## src/rtl/keypad_pkg.sv

```systemverilog
// Shared definitions for the keypad scanner: key codes, frame-result payload,
// FSM state encoding and the (row, col) -> key code map.
package keypad_pkg;

    localparam logic [3:0] KEY_STAR = 4'd10;
    localparam logic [3:0] KEY_HASH = 4'd11;
    localparam logic [3:0] KEY_NONE = 4'hF;

    typedef enum logic [1:0] {
        RES_NONE   = 2'd0,
        RES_SINGLE = 2'd1,
        RES_MULTI  = 2'd2
    } frame_res_e;

    typedef enum logic [1:0] {
        ST_IDLE     = 2'd0,
        ST_DEBOUNCE = 2'd1,
        ST_PRESSED  = 2'd2,
        ST_LOCKOUT  = 2'd3
    } state_e;

    // Result of one full scan frame; code is KEY_NONE unless res is RES_SINGLE
    typedef struct packed {
        frame_res_e res;
        logic [3:0] code;
    } frame_t;

    // Layout: r0: 1 2 3  r1: 4 5 6  r2: 7 8 9  r3: * 0 #
    function automatic logic [3:0] key_map(input logic [1:0] row, input logic [1:0] col);
        logic [3:0] code;
        if (row == 2'd3) begin
            case (col)
                2'd0:    code = KEY_STAR;
                2'd1:    code = 4'd0;
                default: code = KEY_HASH;
            endcase
        end else begin
            code = 4'({2'b00, row} * 4'd3 + {2'b00, col} + 4'd1);
        end
        return code;
    endfunction

endpackage

```

## src/rtl/keypad_col_scan.sv

```systemverilog
// Column scanner: synchronizes the rows, drives one column low at a time for
// DWELL clocks, and summarizes each 3-column frame as NONE/SINGLE/MULTI.
// Ports:
//   clk, rst    clock, synchronous active-high reset
//   key_row     raw active-low rows (asynchronous)
//   key_col     active-low column drive, exactly one bit low
//   frame_done  one-cycle strobe when frame holds a new result
//   frame       frame result and single-key code
module keypad_col_scan
    import keypad_pkg::*;
#(
    parameter int unsigned DWELL = 4
) (
    input  logic       clk,
    input  logic       rst,
    input  logic [3:0] key_row,
    output logic [2:0] key_col,
    output logic       frame_done,
    output frame_t     frame
);

    localparam int unsigned DW_W = (DWELL > 1) ? $clog2(DWELL) : 1;
    localparam logic [DW_W-1:0] DWELL_LAST = DW_W'(DWELL - 1);

    logic [3:0]      row_meta_q, row_meta_d;
    logic [3:0]      row_sync_q, row_sync_d;
    logic [DW_W-1:0] dwell_q, dwell_d;
    logic [2:0]      col_q, col_d;
    logic [1:0]      hits_q, hits_d;
    logic [3:0]      acc_code_q, acc_code_d;
    logic            frame_done_q, frame_done_d;
    frame_t          frame_q, frame_d;

    logic [3:0] low;
    logic [2:0] n_low;
    logic [2:0] hit_sum;
    logic [1:0] col_idx;
    logic [1:0] row_idx;
    logic [3:0] code_now;

    // Next-state: sync chain, dwell/column rotation, per-frame low-bit tally
    always_comb begin
        row_meta_d   = key_row;
        row_sync_d   = row_meta_q;
        dwell_d      = dwell_q;
        col_d        = col_q;
        hits_d       = hits_q;
        acc_code_d   = acc_code_q;
        frame_done_d = 1'b0;
        frame_d      = frame_q;

        low     = ~row_sync_q;
        n_low   = 3'(low[0]) + 3'(low[1]) + 3'(low[2]) + 3'(low[3]);
        hit_sum = 3'({1'b0, hits_q}) + n_low;

        case (col_q)
            3'b101:  col_idx = 2'd1;
            3'b011:  col_idx = 2'd2;
            default: col_idx = 2'd0;
        endcase

        row_idx = 2'd0;
        for (int r = 0; r < 4; r++) begin
            if (low[r]) row_idx = 2'(r);
        end

        // Only the first low bit of the frame can be the single key's code
        code_now = (n_low == 3'd1 && hits_q == 2'd0) ? key_map(row_idx, col_idx) : acc_code_q;

        if (dwell_q == DWELL_LAST) begin
            dwell_d = '0;
            col_d   = {col_q[1:0], col_q[2]};
            if (col_idx == 2'd2) begin
                frame_done_d = 1'b1;
                case (hit_sum)
                    3'd0:    frame_d.res = RES_NONE;
                    3'd1:    frame_d.res = RES_SINGLE;
                    default: frame_d.res = RES_MULTI;
                endcase
                frame_d.code = (hit_sum == 3'd1) ? code_now : KEY_NONE;
                hits_d       = '0;
                acc_code_d   = KEY_NONE;
            end else begin
                hits_d     = (hit_sum >= 3'd2) ? 2'd2 : 2'(hit_sum);
                acc_code_d = code_now;
            end
        end else begin
            dwell_d = dwell_q + DW_W'(1);
        end
    end

    always_ff @(posedge clk) begin
        if (rst) begin
            row_meta_q   <= 4'hF;
            row_sync_q   <= 4'hF;
            dwell_q      <= '0;
            col_q        <= 3'b110;
            hits_q       <= '0;
            acc_code_q   <= KEY_NONE;
            frame_done_q <= 1'b0;
            frame_q      <= '{res: RES_NONE, code: KEY_NONE};
        end else begin
            row_meta_q   <= row_meta_d;
            row_sync_q   <= row_sync_d;
            dwell_q      <= dwell_d;
            col_q        <= col_d;
            hits_q       <= hits_d;
            acc_code_q   <= acc_code_d;
            frame_done_q <= frame_done_d;
            frame_q      <= frame_d;
        end
    end

    assign key_col    = col_q;
    assign frame_done = frame_done_q;
    assign frame      = frame_q;

endmodule

```

## src/rtl/keypad_scanner.sv

```systemverilog
// 4x3 keypad scanner with frame-level debounce; drives level-style key lines
// for the watch plus a one-cycle key_valid/key_code strobe.
// Ports:
//   clk, rst    clock, synchronous active-high reset
//   key_row     keypad rows, active-low, asynchronous
//   key_col     keypad columns, active-low, one low at a time
//   num_input   bit d high while digit d is held
//   set_time    high while '#' is held
//   star        high while '*' is held
//   key_valid   one-cycle strobe on a newly accepted press
//   key_code    accepted key code, KEY_NONE when nothing held
module keypad_scanner
    import keypad_pkg::*;
#(
    parameter int unsigned DWELL      = 4,
    parameter int unsigned DEB_FRAMES = 4
) (
    input  logic       clk,
    input  logic       rst,
    input  logic [3:0] key_row,
    output logic [2:0] key_col,
    output logic [9:0] num_input,
    output logic       set_time,
    output logic       star,
    output logic       key_valid,
    output logic [3:0] key_code
);

    localparam int unsigned CW = $clog2(DEB_FRAMES + 1);
    localparam logic [CW-1:0] DEB_LAST = CW'(DEB_FRAMES - 1);

    logic   frame_done;
    frame_t frame;

    keypad_col_scan #(.DWELL(DWELL)) u_col_scan (
        .clk        (clk),
        .rst        (rst),
        .key_row    (key_row),
        .key_col    (key_col),
        .frame_done (frame_done),
        .frame      (frame)
    );

    state_e        state_q, state_d;
    logic [CW-1:0] cnt_q, cnt_d;
    logic [CW-1:0] rcnt_q, rcnt_d;
    logic [3:0]    cand_q, cand_d;
    logic [9:0]    num_input_q, num_input_d;
    logic          set_time_q, set_time_d;
    logic          star_q, star_d;
    logic          key_valid_q, key_valid_d;
    logic [3:0]    key_code_q, key_code_d;
    logic          accept;
    logic          release_keys;

    // Debounce FSM, stepped once per frame, plus registered key outputs
    always_comb begin
        state_d      = state_q;
        cnt_d        = cnt_q;
        rcnt_d       = rcnt_q;
        cand_d       = cand_q;
        num_input_d  = num_input_q;
        set_time_d   = set_time_q;
        star_d       = star_q;
        key_valid_d  = 1'b0;
        key_code_d   = key_code_q;
        accept       = 1'b0;
        release_keys = 1'b0;

        if (frame_done) begin
            case (state_q)
                ST_IDLE: begin
                    if (frame.res == RES_SINGLE) begin
                        cand_d = frame.code;
                        cnt_d  = CW'(1);
                        if (DEB_FRAMES == 1) accept = 1'b1;
                        else                 state_d = ST_DEBOUNCE;
                    end else if (frame.res == RES_MULTI) begin
                        state_d = ST_LOCKOUT;
                        rcnt_d  = '0;
                    end
                end
                ST_DEBOUNCE: begin
                    if (frame.res == RES_SINGLE) begin
                        if (frame.code == cand_q) begin
                            if (cnt_q == DEB_LAST) accept = 1'b1;
                            else                   cnt_d = cnt_q + CW'(1);
                        end else begin
                            cand_d = frame.code;
                            cnt_d  = CW'(1);
                        end
                    end else if (frame.res == RES_MULTI) begin
                        state_d = ST_LOCKOUT;
                        cnt_d   = '0;
                        rcnt_d  = '0;
                    end else begin
                        state_d = ST_IDLE;
                        cnt_d   = '0;
                    end
                end
                ST_PRESSED, ST_LOCKOUT: begin
                    if (frame.res == RES_NONE) begin
                        if (rcnt_q == DEB_LAST) begin
                            state_d      = ST_IDLE;
                            rcnt_d       = '0;
                            release_keys = (state_q == ST_PRESSED);
                        end else begin
                            rcnt_d = rcnt_q + CW'(1);
                        end
                    end else begin
                        rcnt_d = '0;
                    end
                end
                default: state_d = ST_IDLE;
            endcase
        end

        if (accept) begin
            state_d     = ST_PRESSED;
            cnt_d       = '0;
            rcnt_d      = '0;
            key_valid_d = 1'b1;
            key_code_d  = cand_d;
            for (int d = 0; d < 10; d++) begin
                num_input_d[d] = (cand_d == 4'(d));
            end
            star_d     = (cand_d == KEY_STAR);
            set_time_d = (cand_d == KEY_HASH);
        end

        if (release_keys) begin
            num_input_d = '0;
            set_time_d  = 1'b0;
            star_d      = 1'b0;
            key_code_d  = KEY_NONE;
        end
    end

    always_ff @(posedge clk) begin
        if (rst) begin
            state_q     <= ST_IDLE;
            cnt_q       <= '0;
            rcnt_q      <= '0;
            cand_q      <= KEY_NONE;
            num_input_q <= '0;
            set_time_q  <= 1'b0;
            star_q      <= 1'b0;
            key_valid_q <= 1'b0;
            key_code_q  <= KEY_NONE;
        end else begin
            state_q     <= state_d;
            cnt_q       <= cnt_d;
            rcnt_q      <= rcnt_d;
            cand_q      <= cand_d;
            num_input_q <= num_input_d;
            set_time_q  <= set_time_d;
            star_q      <= star_d;
            key_valid_q <= key_valid_d;
            key_code_q  <= key_code_d;
        end
    end

    assign num_input = num_input_q;
    assign set_time  = set_time_q;
    assign star      = star_q;
    assign key_valid = key_valid_q;
    assign key_code  = key_code_q;

endmodule

```

## config.mk

```make
export PLATFORM = ihp-sg13g2
export DESIGN_NAME = keypad_scanner
export DESIGN_NICKNAME = d
export VERILOG_FILES = /design/src/rtl/keypad_pkg.sv /design/src/rtl/keypad_col_scan.sv /design/src/rtl/keypad_scanner.sv
export SDC_FILE = /design/constraint.sdc
export NUM_CORES = 1
export LEC_CHECK = 0
export BUFFER_PORTS_ARGS = -buffer_cell sg13g2_buf_2
export CORE_ASPECT_RATIO = 0.75
export CORE_MARGIN = 25
export CORE_UTILIZATION = 50
export DETAILED_ROUTE_END_ITERATION = 16
export PLACE_DENSITY = 0.76
export RECOVER_POWER = 100
export SYNTH_ARGS = -nofsm -noshare
export SYNTH_HDL_FRONTEND = slang
export SYNTH_HIERARCHICAL = 1
export SYNTH_SLANG_ARGS = --single-unit
export TNS_END_PERCENT = 30
```

## constraint.sdc

```tcl
create_clock -name clk -period 1.35 [get_ports clk]
set_clock_uncertainty 0.05 [all_clocks]
set_input_delay 0.0675 -clock clk [delete_from_list [all_inputs] [get_ports clk]]
set_output_delay 0.0675 -clock clk [all_outputs]
set_load 0.02 [all_outputs]
```

==> results of run 1 <==
kinds of logic after synthesis:
group / Yosys count
AO/OA/AOI/OAI: 46
XOR/XNOR: 8
buffers and inverters: 33
flip-flops: 55
multiplexers: 15
other: 2
AND/OR/NAND/NOR: 154
stage by stage:
stage          hold slack, ns  area [sq um]  TNS [ns]  cells  utilization (%)
6_report                0.232          6180         0    419             59.4
3_5_place_dp            0.182          6020         0    403             57.9
3_3_place_gp            0.181          6020         0    403             57.9
5_1_grt                 0.259          6180   -0.0865    419             59.4
4_1_cts                 0.236          6240         0    418             60.0
2_1_floorplan          0.0702          5820         0    366                -
Yosys cell counts, types with 2 or more instances:
library cell	number	area (sq um)
dfrbpq_1	55	2690
nor2_1	30	218
nand2_1	26	189
inv_1	18	98.0
a21oi_1	17	154
or2_1	15	136
o21ai_1	14	127
and4_1	13	189
a22oi_1	10	108
nand2b_1	10	90.7
nor3_2	10	163
mux2_1	8	145
nor2b_1	8	72.6
nor3_1	8	72.6
and2_1	7	63.5
buf_1	7	50.8
mux2_2	7	140
xnor2_1	7	102
nand3_1	6	54.4
nand4_1	5	54.4
a221oi_1	3	43.5
buf_8	3	70.8
nand2_2	3	32.7
nor2b_2	3	38.1
buf_16	2	90.7
buf_2	2	18.1
nor4_1	2	21.8
nor4_2	2	43.5
tiehi	2	14.5
report_power, final:
group | switching, mW | total [mW] | internal, mW
Combinational | 0.0806 | 0.138 | 0.0576
Sequential | 0.0141 | 2.14 | 2.12
Clock | 0.347 | 0.595 | 0.249
worst max-delay path, delay by kind of cell, from the launching register on:
| kind | cells | cell delay (ns) |
|---|---|---|
| flip-flops | 1 | 0.23 |
| AND/OR/NAND/NOR | 5 | 0.61 |
| buffers and inverters | 2 | 0.26 |
final timing paths:
kind,start,cells past startpoint,slack [ns],endpoint
hold reg to reg,u_col_scan/row_meta_q[3],1,0.23,u_col_scan/row_sync_q[3]
setup reg to reg,cnt_q[0],7,0.07,num_input[7]
hold / removal,u_col_scan/row_meta_q[3],1,0.23,u_col_scan/row_sync_q[3]
setup / recovery,cnt_q[0],7,0.07,num_input[7]
layer usage:
| metal | track usage [%] | part of all wire [%] |
|---|---|---|
| Metal3 | 8.97 | 46 |
| Metal5 | 0 | 0 |
| Metal2 | 12.8 | 51 |
| Metal4 | 0 | 3.4 |
cell type report:
type	count	area [sq um]	share of cell area, %
clock buffer	9	131	2.12
clock inverter	1	5.44	0.0881
inverter	18	98.0	1.59
multi-input combinational	223	2350	38.1
sequential	55	2700	43.7
tie	55	399	6.46
timing repair buffer	58	495	8.02
flip-flops by register name, indices dropped and copies added, names as in the netlist, 2 cells and up:
| signal | count |
|---|---|
| u_col_scan/key_col | 3 |
| num_input | 10 |
| cand_q | 4 |
| rcnt_q | 3 |
| key_code | 4 |
| u_col_scan/hits_q | 2 |
| cnt_q | 3 |
| u_col_scan/dwell_q | 2 |
| u_col_scan/row_sync_q | 4 |
| u_col_scan/row_meta_q | 4 |
| u_col_scan/acc_code_q | 4 |
| state_q | 2 |
| u_col_scan/frame | 6 |
repair_timing:
action | 4_1_cts | 5_1_grt
setup buffers | 0 | 1
resized for setup | 0 | 6
hold endpoints to repair | 8 | 0
hold buffers | 5 | 0
endpoints found under the setup margin | 0 | 22
==> metrics.cfg, run 1 <==
[global_routing]
grt_pass1_vias = 2499
overflow = 0
antenna_found_initial = 0
grt_pass1_wl_microns = 14900
grtUsageTotal_pct = 5.35
grt_max_degree = 9

[cells_and_area]
layout_commonest_cell = tiehi
n_antenna_cell = 0
drive_above_1_share_pct = 10.3
fin_nets = 426
syn_to_final_growth_pct = 13.7
fill_cells = 563
layout.cells.most_common_list = 55 x tiehi, 54 x dfrbpq_1, 45 x buf_1, 30 x nor2_1, 26 x nand2_1

[sta]
finalHoldViolCount = 0
setup_viol = 0
fin_ws_ns = 0.0708
min_period_ns = 1.28
drv_fanout = 0
max_freq_mhz = 782
final_max_slew_viol_count = 0
slew_headroom_pct = 88.7
tightest_slew_ns = 0.283
finalCritPeriodShare_pct = 94.8

[place]
place.gp.congestion = 0.473
dp_hpwl_microns = 6920
port_buffers = 25
post-place-ws_ns = 0.0372

[worst_setup_path]
worstSetupEndpointType = register
startpoint_type = register
required_ns = 1.40
slowest_delay_ns = 0.23
cp_max_fo = 6
worstPathCellList = nand2_1, nand2b_2, nor4_2, buf_8, buf_1, nor2_1, nor3_1
cp.arrival_ns = 1.33
slowest_stage = dfrbpq_1
crit_type = reg -> reg

[logic_synthesis]
ys_seq_area_share_pct = 49.6
synth_comb_area_leader = simple AND/OR/NAND/NOR gates
synth_mux_area_share_pct = 5.25
synth-simple-area-share_pct = 27.9
ys_warn_count = 4
netlist_instances = 313
synth_flop_cell = dfrbpq_1
synthDistinctLibCells = 39
ys_seq_elements = 55
synth-compound-area-share_pct = 8.48
avgSynthCellArea_sq_um = 17.3
synthXorXnorAreaFrac_pct = 2.14
netlist_area_sq_um = 5430

[detailed_routing]
wirelength_microns = 8820
drc = 0
drt-metal2-wl_microns = 4470
wl_per_cell_microns = 21.0
ant_nets = 0
vias = 2386
first_iter_violations = 259
routed-wl-metal3_microns = 4050
first_pass_iters = 4
via_per_inst = 5.69
route.metal4.wl_microns = 296

[clock_network]
tritoncts = built
clk_latency_ns = 0.24
cts-root-buf = buf_4
clock-sinks = 55
path_clk_slew_ns = 0.05
clockBufferDepth = 2
htree_levels = 3
cts_buffers = 9

[die]
rows = 23
dieWidth_microns = 170
pin_count = 26
start_util_pct = 52.3
dieArea_sq_um = 23900
core-area_sq_um = 10400
num_tap_cells = 0
die_y_microns = 140

[power_and_ir_drop]
fin_total_pwr_mw = 2.87
max-vdd-ir-drop_uv = 12500
p_leak_nw = 292
power_density_nw_per_um2 = 465

[run_status]
outcome = complete, no violations

[min_path]
hp-class = reg -> reg

[flow_run]
max-cap-violations = 0

Power figures use the tool's default switching activity.
==> run 2: changes to the inputs <==
Settings changed: ABC_AREA set to 1.
==> metrics.cfg, run 2 <==
[run_status]
outcome = complete, no violations  ; unchanged

[die]
start_util_pct = 52.3  ; about the same
rows = 23  ; unchanged
dieArea_sq_um = 23900  ; about the same
die_y_microns = 140  ; about the same
num_tap_cells = 0  ; unchanged
dieWidth_microns = 170  ; about the same
pin_count = 26  ; unchanged
core-area_sq_um = 10400  ; unchanged

[sta]
finalHoldViolCount = 0  ; unchanged
finalCritPeriodShare_pct = 99.7  ; was 94.8%
fin_ws_ns = 0.00399  ; was 0.0708 ns
hold_ws_ns = 0.219  ; was 0.232 ns
slew_headroom_pct = 89.0  ; was 88.7%
min_period_ns = 1.35  ; was 1.28 ns
drv_fanout = 0  ; unchanged
rsz0062_at_grt = true
tightest_slew_ns = 0.276  ; was 0.283 ns
setup_viol = 0  ; unchanged
final_max_slew_viol_count = 0  ; unchanged
max_freq_mhz = 743  ; was 782 MHz

[logic_synthesis]
synthXorXnorAreaFrac_pct = 2.40  ; was 2.14%
netlist_area_sq_um = 5430  ; about the same
yosys.area.top_type = dfrbpq_1  ; unchanged
synthDistinctLibCells = 28  ; was 39
avgSynthCellArea_sq_um = 14.5  ; was 17.3 sq um
yosys.cell_count.top_type = nand2_1  ; was dfrbpq_1
synth_commonest_cells = 79 x nand2_1, 63 x nor2_1, 55 x dfrbpq_1  ; was 55 x dfrbpq_1, 30 x nor2_1, 26 x nand2_1
netlist_instances = 374  ; was 313
netlist.area_leader.share_pct = 49.6  ; about the same
synth-simple-area-share_pct = 35.1  ; was 27.9%
ys_seq_elements = 55  ; unchanged
synth_flop_cell = dfrbpq_1  ; unchanged
synth.top_cells.by_area = dfrbpq_1 50%, nand2_1 11%, nor2_1 8.4%, inv_1 3.5%, nand2b_1 3.0%  ; was dfrbpq_1 50%, nor2_1 4.0%, and4_1 3.5%, nand2_1 3.5%, nor3_2 3.0%
synth_mux_area_share_pct = 0  ; was 5.25%
synth-compound-area-share_pct = 5.77  ; was 8.48%
ys_seq_area_share_pct = 49.6  ; about the same
synth_comb_area_leader = simple AND/OR/NAND/NOR gates  ; unchanged
ys_warn_count = 4  ; unchanged

[detailed_routing]
wl_per_cell_microns = 17.9  ; was 21.0 microns
wirelength_microns = 8830  ; was 8820 microns
vias = 2501  ; was 2386
ant_nets = 0  ; unchanged
first_pass_iters = 4  ; unchanged
drc = 0  ; unchanged
first_iter_violations = 127  ; was 259
via_per_inst = 5.08  ; was 5.69

[place]
port_buffers = 25  ; unchanged
dp_hpwl_microns = 6860  ; was 6920 microns
dp.cells = 466  ; was 403
place.gp.congestion = 0.472  ; was 0.473
post-place-ws_ns = -0.0325  ; was 0.0372 ns

[power_and_ir_drop]
power_density_nw_per_um2 = 441  ; was 465 nW/um^2
pwr-share-seq_pct = 74.9  ; was 74.4%
swShare_pct = 15.0  ; was 15.4%
pwr-share-clk_pct = 20.3  ; was 20.8%
p_leak_nw = 270  ; was 292 nW
combPwrFrac_pct = 4.8  ; about the same
fin_total_pwr_mw = 2.85  ; was 2.87 mW
intPower_mw = 2.42  ; was 2.43 mW
power.switching_uw = 426  ; was 441 uW
max-vdd-ir-drop_uv = 10700  ; was 12500 uV

[clock_network]
cts-root-buf = buf_4  ; unchanged
clock-sinks = 55  ; unchanged
clockBufferDepth = 2  ; unchanged
htree_levels = 3  ; unchanged
tritoncts = built  ; unchanged
cts_buffers = 9  ; unchanged
clk_latency_ns = 0.24  ; about the same
path_clk_slew_ns = 0.05  ; about the same

[global_routing]
antenna_found_initial = 0  ; unchanged
grt_pass1_wl_microns = 14300  ; was 14900 microns
overflow = 0  ; unchanged
grt_max_degree = 9  ; unchanged
grtUsageTotal_pct = 5.13  ; was 5.35%
grt_pass1_vias = 2561  ; was 2499

[cells_and_area]
final_util_pct = 62.2  ; was 59.4%
syn_to_final_growth_pct = 19.0  ; was 13.7%
n_antenna_cell = 0  ; unchanged
fin_nets = 499  ; was 426
largest_register_ff_count = 10  ; unchanged
drive_above_1_share_pct = 16.3  ; was 10.3%
stdcell_count = 492  ; was 419
layout_commonest_cell = nand2_1  ; was tiehi
layout.cells.most_common_list = 73 x nand2_1, 55 x nor2_1, 55 x tiehi, 49 x dfrbpq_1, 44 x buf_1  ; was 55 x tiehi, 54 x dfrbpq_1, 45 x buf_1, 30 x nor2_1, 26 x nand2_1

[worst_setup_path]
cp.arrival_ns = 1.41  ; was 1.33 ns
crit_type = reg -> reg  ; unchanged
startpoint_type = register  ; unchanged
required_ns = 1.41  ; was 1.40 ns
worstSetupEndpointType = register  ; unchanged
cp_max_fo = 4  ; was 6

[flow_run]
max-cap-violations = 0  ; unchanged

[min_path]
hp-class = reg -> reg  ; unchanged

-- run 2: cell types whose count changed in the layout (fill, tap and decap cells not counted), sizes merged, moves of 9 or more --
cell	change
mux2	-15
or2	-15
inv	+24
nor2	+39
nand2	+59
nand3	+9
and4	-13
-- run 2: worst paths after layout --
path	startpoint	end	slack, ns	cells after the start
worst max-delay path	u_col_scan/frame[4]	num_input[1]	0.004	10
worst min-delay path	u_col_scan/row_meta_q[2]	u_col_scan/row_sync_q[2]	0.22	1
worst max register to register	u_col_scan/frame[4]	num_input[1]	0.004	10
worst min register to register	u_col_scan/row_meta_q[2]	u_col_scan/row_sync_q[2]	0.22	1
-- run 2: area by class of cell --
class                      count  area [sq um]
fill                         581          3930
clock inverter                 1          5.44
inverter                      42           259
sequential                    55          2710
timing repair buffer          62           544
multi-input combinational    268          2420
clock buffer                   9           131
tie                           55           399
-- run 2: logic make-up after synthesis --
family                 count (synthesis)
AND/OR/NAND/NOR                      226
flip-flops                            55
buffers and inverters                 49
AO/OA/AOI/OAI                         33
XOR/XNOR                               9
other                                  2
-- run 2: worst max-delay path, stage by stage, from the launching register on --
cell      delay (ns)
dfrbpq_2        0.20
inv_2           0.03
nor2_2          0.06
nand3_1         0.12
buf_2           0.13
buf_8           0.08
o21ai_1         0.20
nand2_2         0.15
nor2_2          0.09
nor2_2          0.04
nor3_2          0.06
-- run 2: through the flow --
step           area (sq um)  setup TNS, ns
5_1_grt                6460         -0.912
3_3_place_gp           6090              0
6_report               6460              0
4_1_cts                6330              0
3_5_place_dp           6090        -0.0352
2_1_floorplan          5820              0
-- run 2: repair_timing --
action,CTS,global route
hold endpoints to repair,5,0
cloned,0,0
setup buffers,2,9
hold buffers,5,0
setup endpoints to repair,5,22
resized for setup,0,29
pin swaps,2,14
-- run 2: layer usage --
metal / vias to the layer above / GRT usage, % / wire length (microns)
Metal4: 0 / 0 / 150
Metal3: 31 / 9.67 / 4240
Metal2: 1072 / 10.9 / 4440
Metal5: - / 0 / 0
Metal1: 1398 / - / -
-- run 2: power groups by stage --
stage	Sequential (mW)	Combinational, mW	Clock [mW]
after floorplan	2.16	0.0881	0
after global placement	2.16	0.119	0
after detailed placement	2.16	0.120	0
after CTS	2.13	0.129	0.595
after global routing	2.13	0.158	0.654
final	2.14	0.136	0.578
==> run 3: changes to the inputs <==
Settings changed: GPL_TIMING_DRIVEN set to 0.
==> metrics.cfg, run 3 (synthesis results as in run 2) <==
[run_status]
outcome = finished with violations  ; was complete, no violations
violations = negative setup slack

[cells_and_area]
fill_cells = 537  ; was 581
layout.cells.most_common_list = 70 x nand2_1, 55 x tiehi, 52 x nor2_1, 46 x buf_1, 44 x dfrbpq_1  ; was 73 x nand2_1, 55 x nor2_1, 55 x tiehi, 49 x dfrbpq_1, 44 x buf_1
final_area_sq_um = 6700  ; was 6460 sq um
syn_to_final_growth_pct = 23.3  ; was 19.0%
fin_nets = 508  ; was 499
drive_above_1_share_pct = 20.2  ; was 16.3%
n_antenna_cell = 0  ; unchanged
stdcell_count = 501  ; was 492
layout_commonest_cell = nand2_1  ; unchanged
largest_register_ff_count = 10  ; unchanged

[sta]
finalHoldViolCount = 0  ; unchanged
slew_headroom_pct = 90.4  ; was 89.0%
drv_fanout = 0  ; unchanged
final_max_slew_viol_count = 0  ; unchanged
max_freq_mhz = 725  ; was 743 MHz
setup_viol = 3  ; was 0
fin_ws_ns = -0.0301  ; was 0.00399 ns
min_period_ns = 1.38  ; was 1.35 ns
hold_ws_ns = 0.152  ; was 0.219 ns
tightest_slew_ns = 0.240  ; was 0.276 ns
rsz0062_at_grt = true  ; unchanged
finalCritPeriodShare_pct = 102  ; was 99.7%
finalSetupTns_ns = -0.0665  ; was 0 ns

[clock_network]
tritoncts = built  ; unchanged
clock-sinks = 55  ; unchanged
cts_buffers = 9  ; unchanged
cts-root-buf = buf_4  ; unchanged
path_clk_slew_ns = 0.05  ; about the same
htree_levels = 3  ; unchanged
clk_latency_ns = 0.23  ; was 0.24 ns
clockBufferDepth = 2  ; unchanged

[worst_setup_path]
crit_type = reg -> reg  ; unchanged
cp_max_fo = 8  ; was 4
startpoint_type = register  ; unchanged
cp.arrival_ns = 1.44  ; was 1.41 ns
worstSetupEndpointType = register  ; unchanged
required_ns = 1.41  ; about the same

[power_and_ir_drop]
pwr-share-seq_pct = 74.7  ; was 74.9%
pwr-share-clk_pct = 20.4  ; was 20.3%
power_density_nw_per_um2 = 427  ; was 441 nW/um^2
max-vdd-ir-drop_uv = 7680  ; was 10700 uV
p_leak_nw = 265  ; was 270 nW
power.switching_uw = 434  ; was 426 uW
swShare_pct = 15.2  ; was 15.0%
combPwrFrac_pct = 4.9  ; was 4.8%
intPower_mw = 2.42  ; about the same

[die]
core-area_sq_um = 10400  ; unchanged
dieWidth_microns = 170  ; unchanged
dieArea_sq_um = 23900  ; unchanged
rows = 23  ; unchanged
die_y_microns = 140  ; unchanged
pin_count = 26  ; unchanged
start_util_pct = 52.3  ; unchanged
num_tap_cells = 0  ; unchanged

[min_path]
hp-class = in -> reg  ; was reg -> reg

[detailed_routing]
via_per_inst = 5.28  ; was 5.08
first_iter_violations = 137  ; was 127
vias = 2646  ; was 2501
wl_per_cell_microns = 18.9  ; was 17.9 microns
drc = 0  ; unchanged
wirelength_microns = 9490  ; was 8830 microns
first_pass_iters = 4  ; unchanged
ant_nets = 0  ; unchanged

[global_routing]
overflow = 0  ; unchanged
grt_pass1_vias = 2595  ; was 2561
grtUsageTotal_pct = 5.25  ; was 5.13%
grt_max_degree = 9  ; unchanged
antenna_found_initial = 0  ; unchanged
grt_pass1_wl_microns = 14600  ; was 14300 microns

[place]
dp_hpwl_microns = 6810  ; was 6860 microns
post-place-ws_ns = -0.194  ; was -0.0325 ns
dp.cells = 459  ; was 466
port_buffers = 25  ; unchanged
place.gp.congestion = 0.472  ; about the same
post_dp_cell_area_sq_um = 6100  ; was 6090 sq um

[flow_run]
max-cap-violations = 0  ; unchanged

==> run 3: worst paths after layout <==
path	startpoint	endpoint	slack, ns	cells after the start
hold / removal	rst	u_col_scan/frame_done	0.15	3
hold reg to reg	u_col_scan/row_meta_q[0]	u_col_scan/row_sync_q[0]	0.22	1
setup reg to reg	u_col_scan/frame[4]	num_input[8]	-0.03	12
setup / recovery	u_col_scan/frame[4]	num_input[8]	-0.03	12
==> run 3: final cells by class <==
type,count,area (sq um),share of cell area [%]
Multi-Input combinational cell,268,2460,36.7
Clock buffer,9,131,1.95
Clock inverter,1,5.44,0.0813
Buffer,7,116,1.73
Timing Repair Buffer,64,611,9.13
Sequential cell,55,2710,40.5
Inverter,42,261,3.90
Tie cell,55,399,5.96
==> run 3: worst max-delay path, cell delays in order (launching register included) <==
cell and delay (ns):
dfrbpq_2 0.20, inv_2 0.03, nor2_2 0.08, nand3_1 0.10
buf_4 0.10, buf_8 0.08, buf_16 0.07, o21ai_1 0.14
buf_1 0.12, nand2_2 0.08, nor2_2 0.09, nor2_2 0.05
nor3_2 0.09
==> run 3: per-layer routing <==
layer   track usage, %  vias up  wire length (microns)
Metal5               0        -                      0
Metal4          0.0756        0                    351
Metal3            9.39       78                   4360
Metal2            11.8     1145                   4770
Metal1               -     1423                      -
==> run 3: through the flow <==
| step | util [%] | power, mW |
|---|---|---|
| global route | 64.5 | 2.97 |
| finish | 64.5 | 2.86 |
| global placement | 58.2 | 2.28 |
| floorplan | - | 2.25 |
| CTS | 62.1 | 2.87 |
| detailed placement | 58.7 | 2.28 |
==> run 3: power groups by stage <==
stage	Clock (mW)	Combinational, mW	Sequential, mW
CTS	0.602	0.129	2.13
global route	0.674	0.158	2.13
floorplan	0	0.0881	2.16
global placement	0	0.115	2.16
finish	0.583	0.139	2.14
detailed placement	0	0.120	2.16
==> run 3: repair_timing <==
item / 4_1_cts / 5_1_grt
hold buffers: 5 / 0
setup buffers: 13 / 14
setup endpoints to repair: 18 / 25
pin swaps: 5 / 23
hold endpoints to repair: 5 / 0
gates resized for setup: 14 / 39
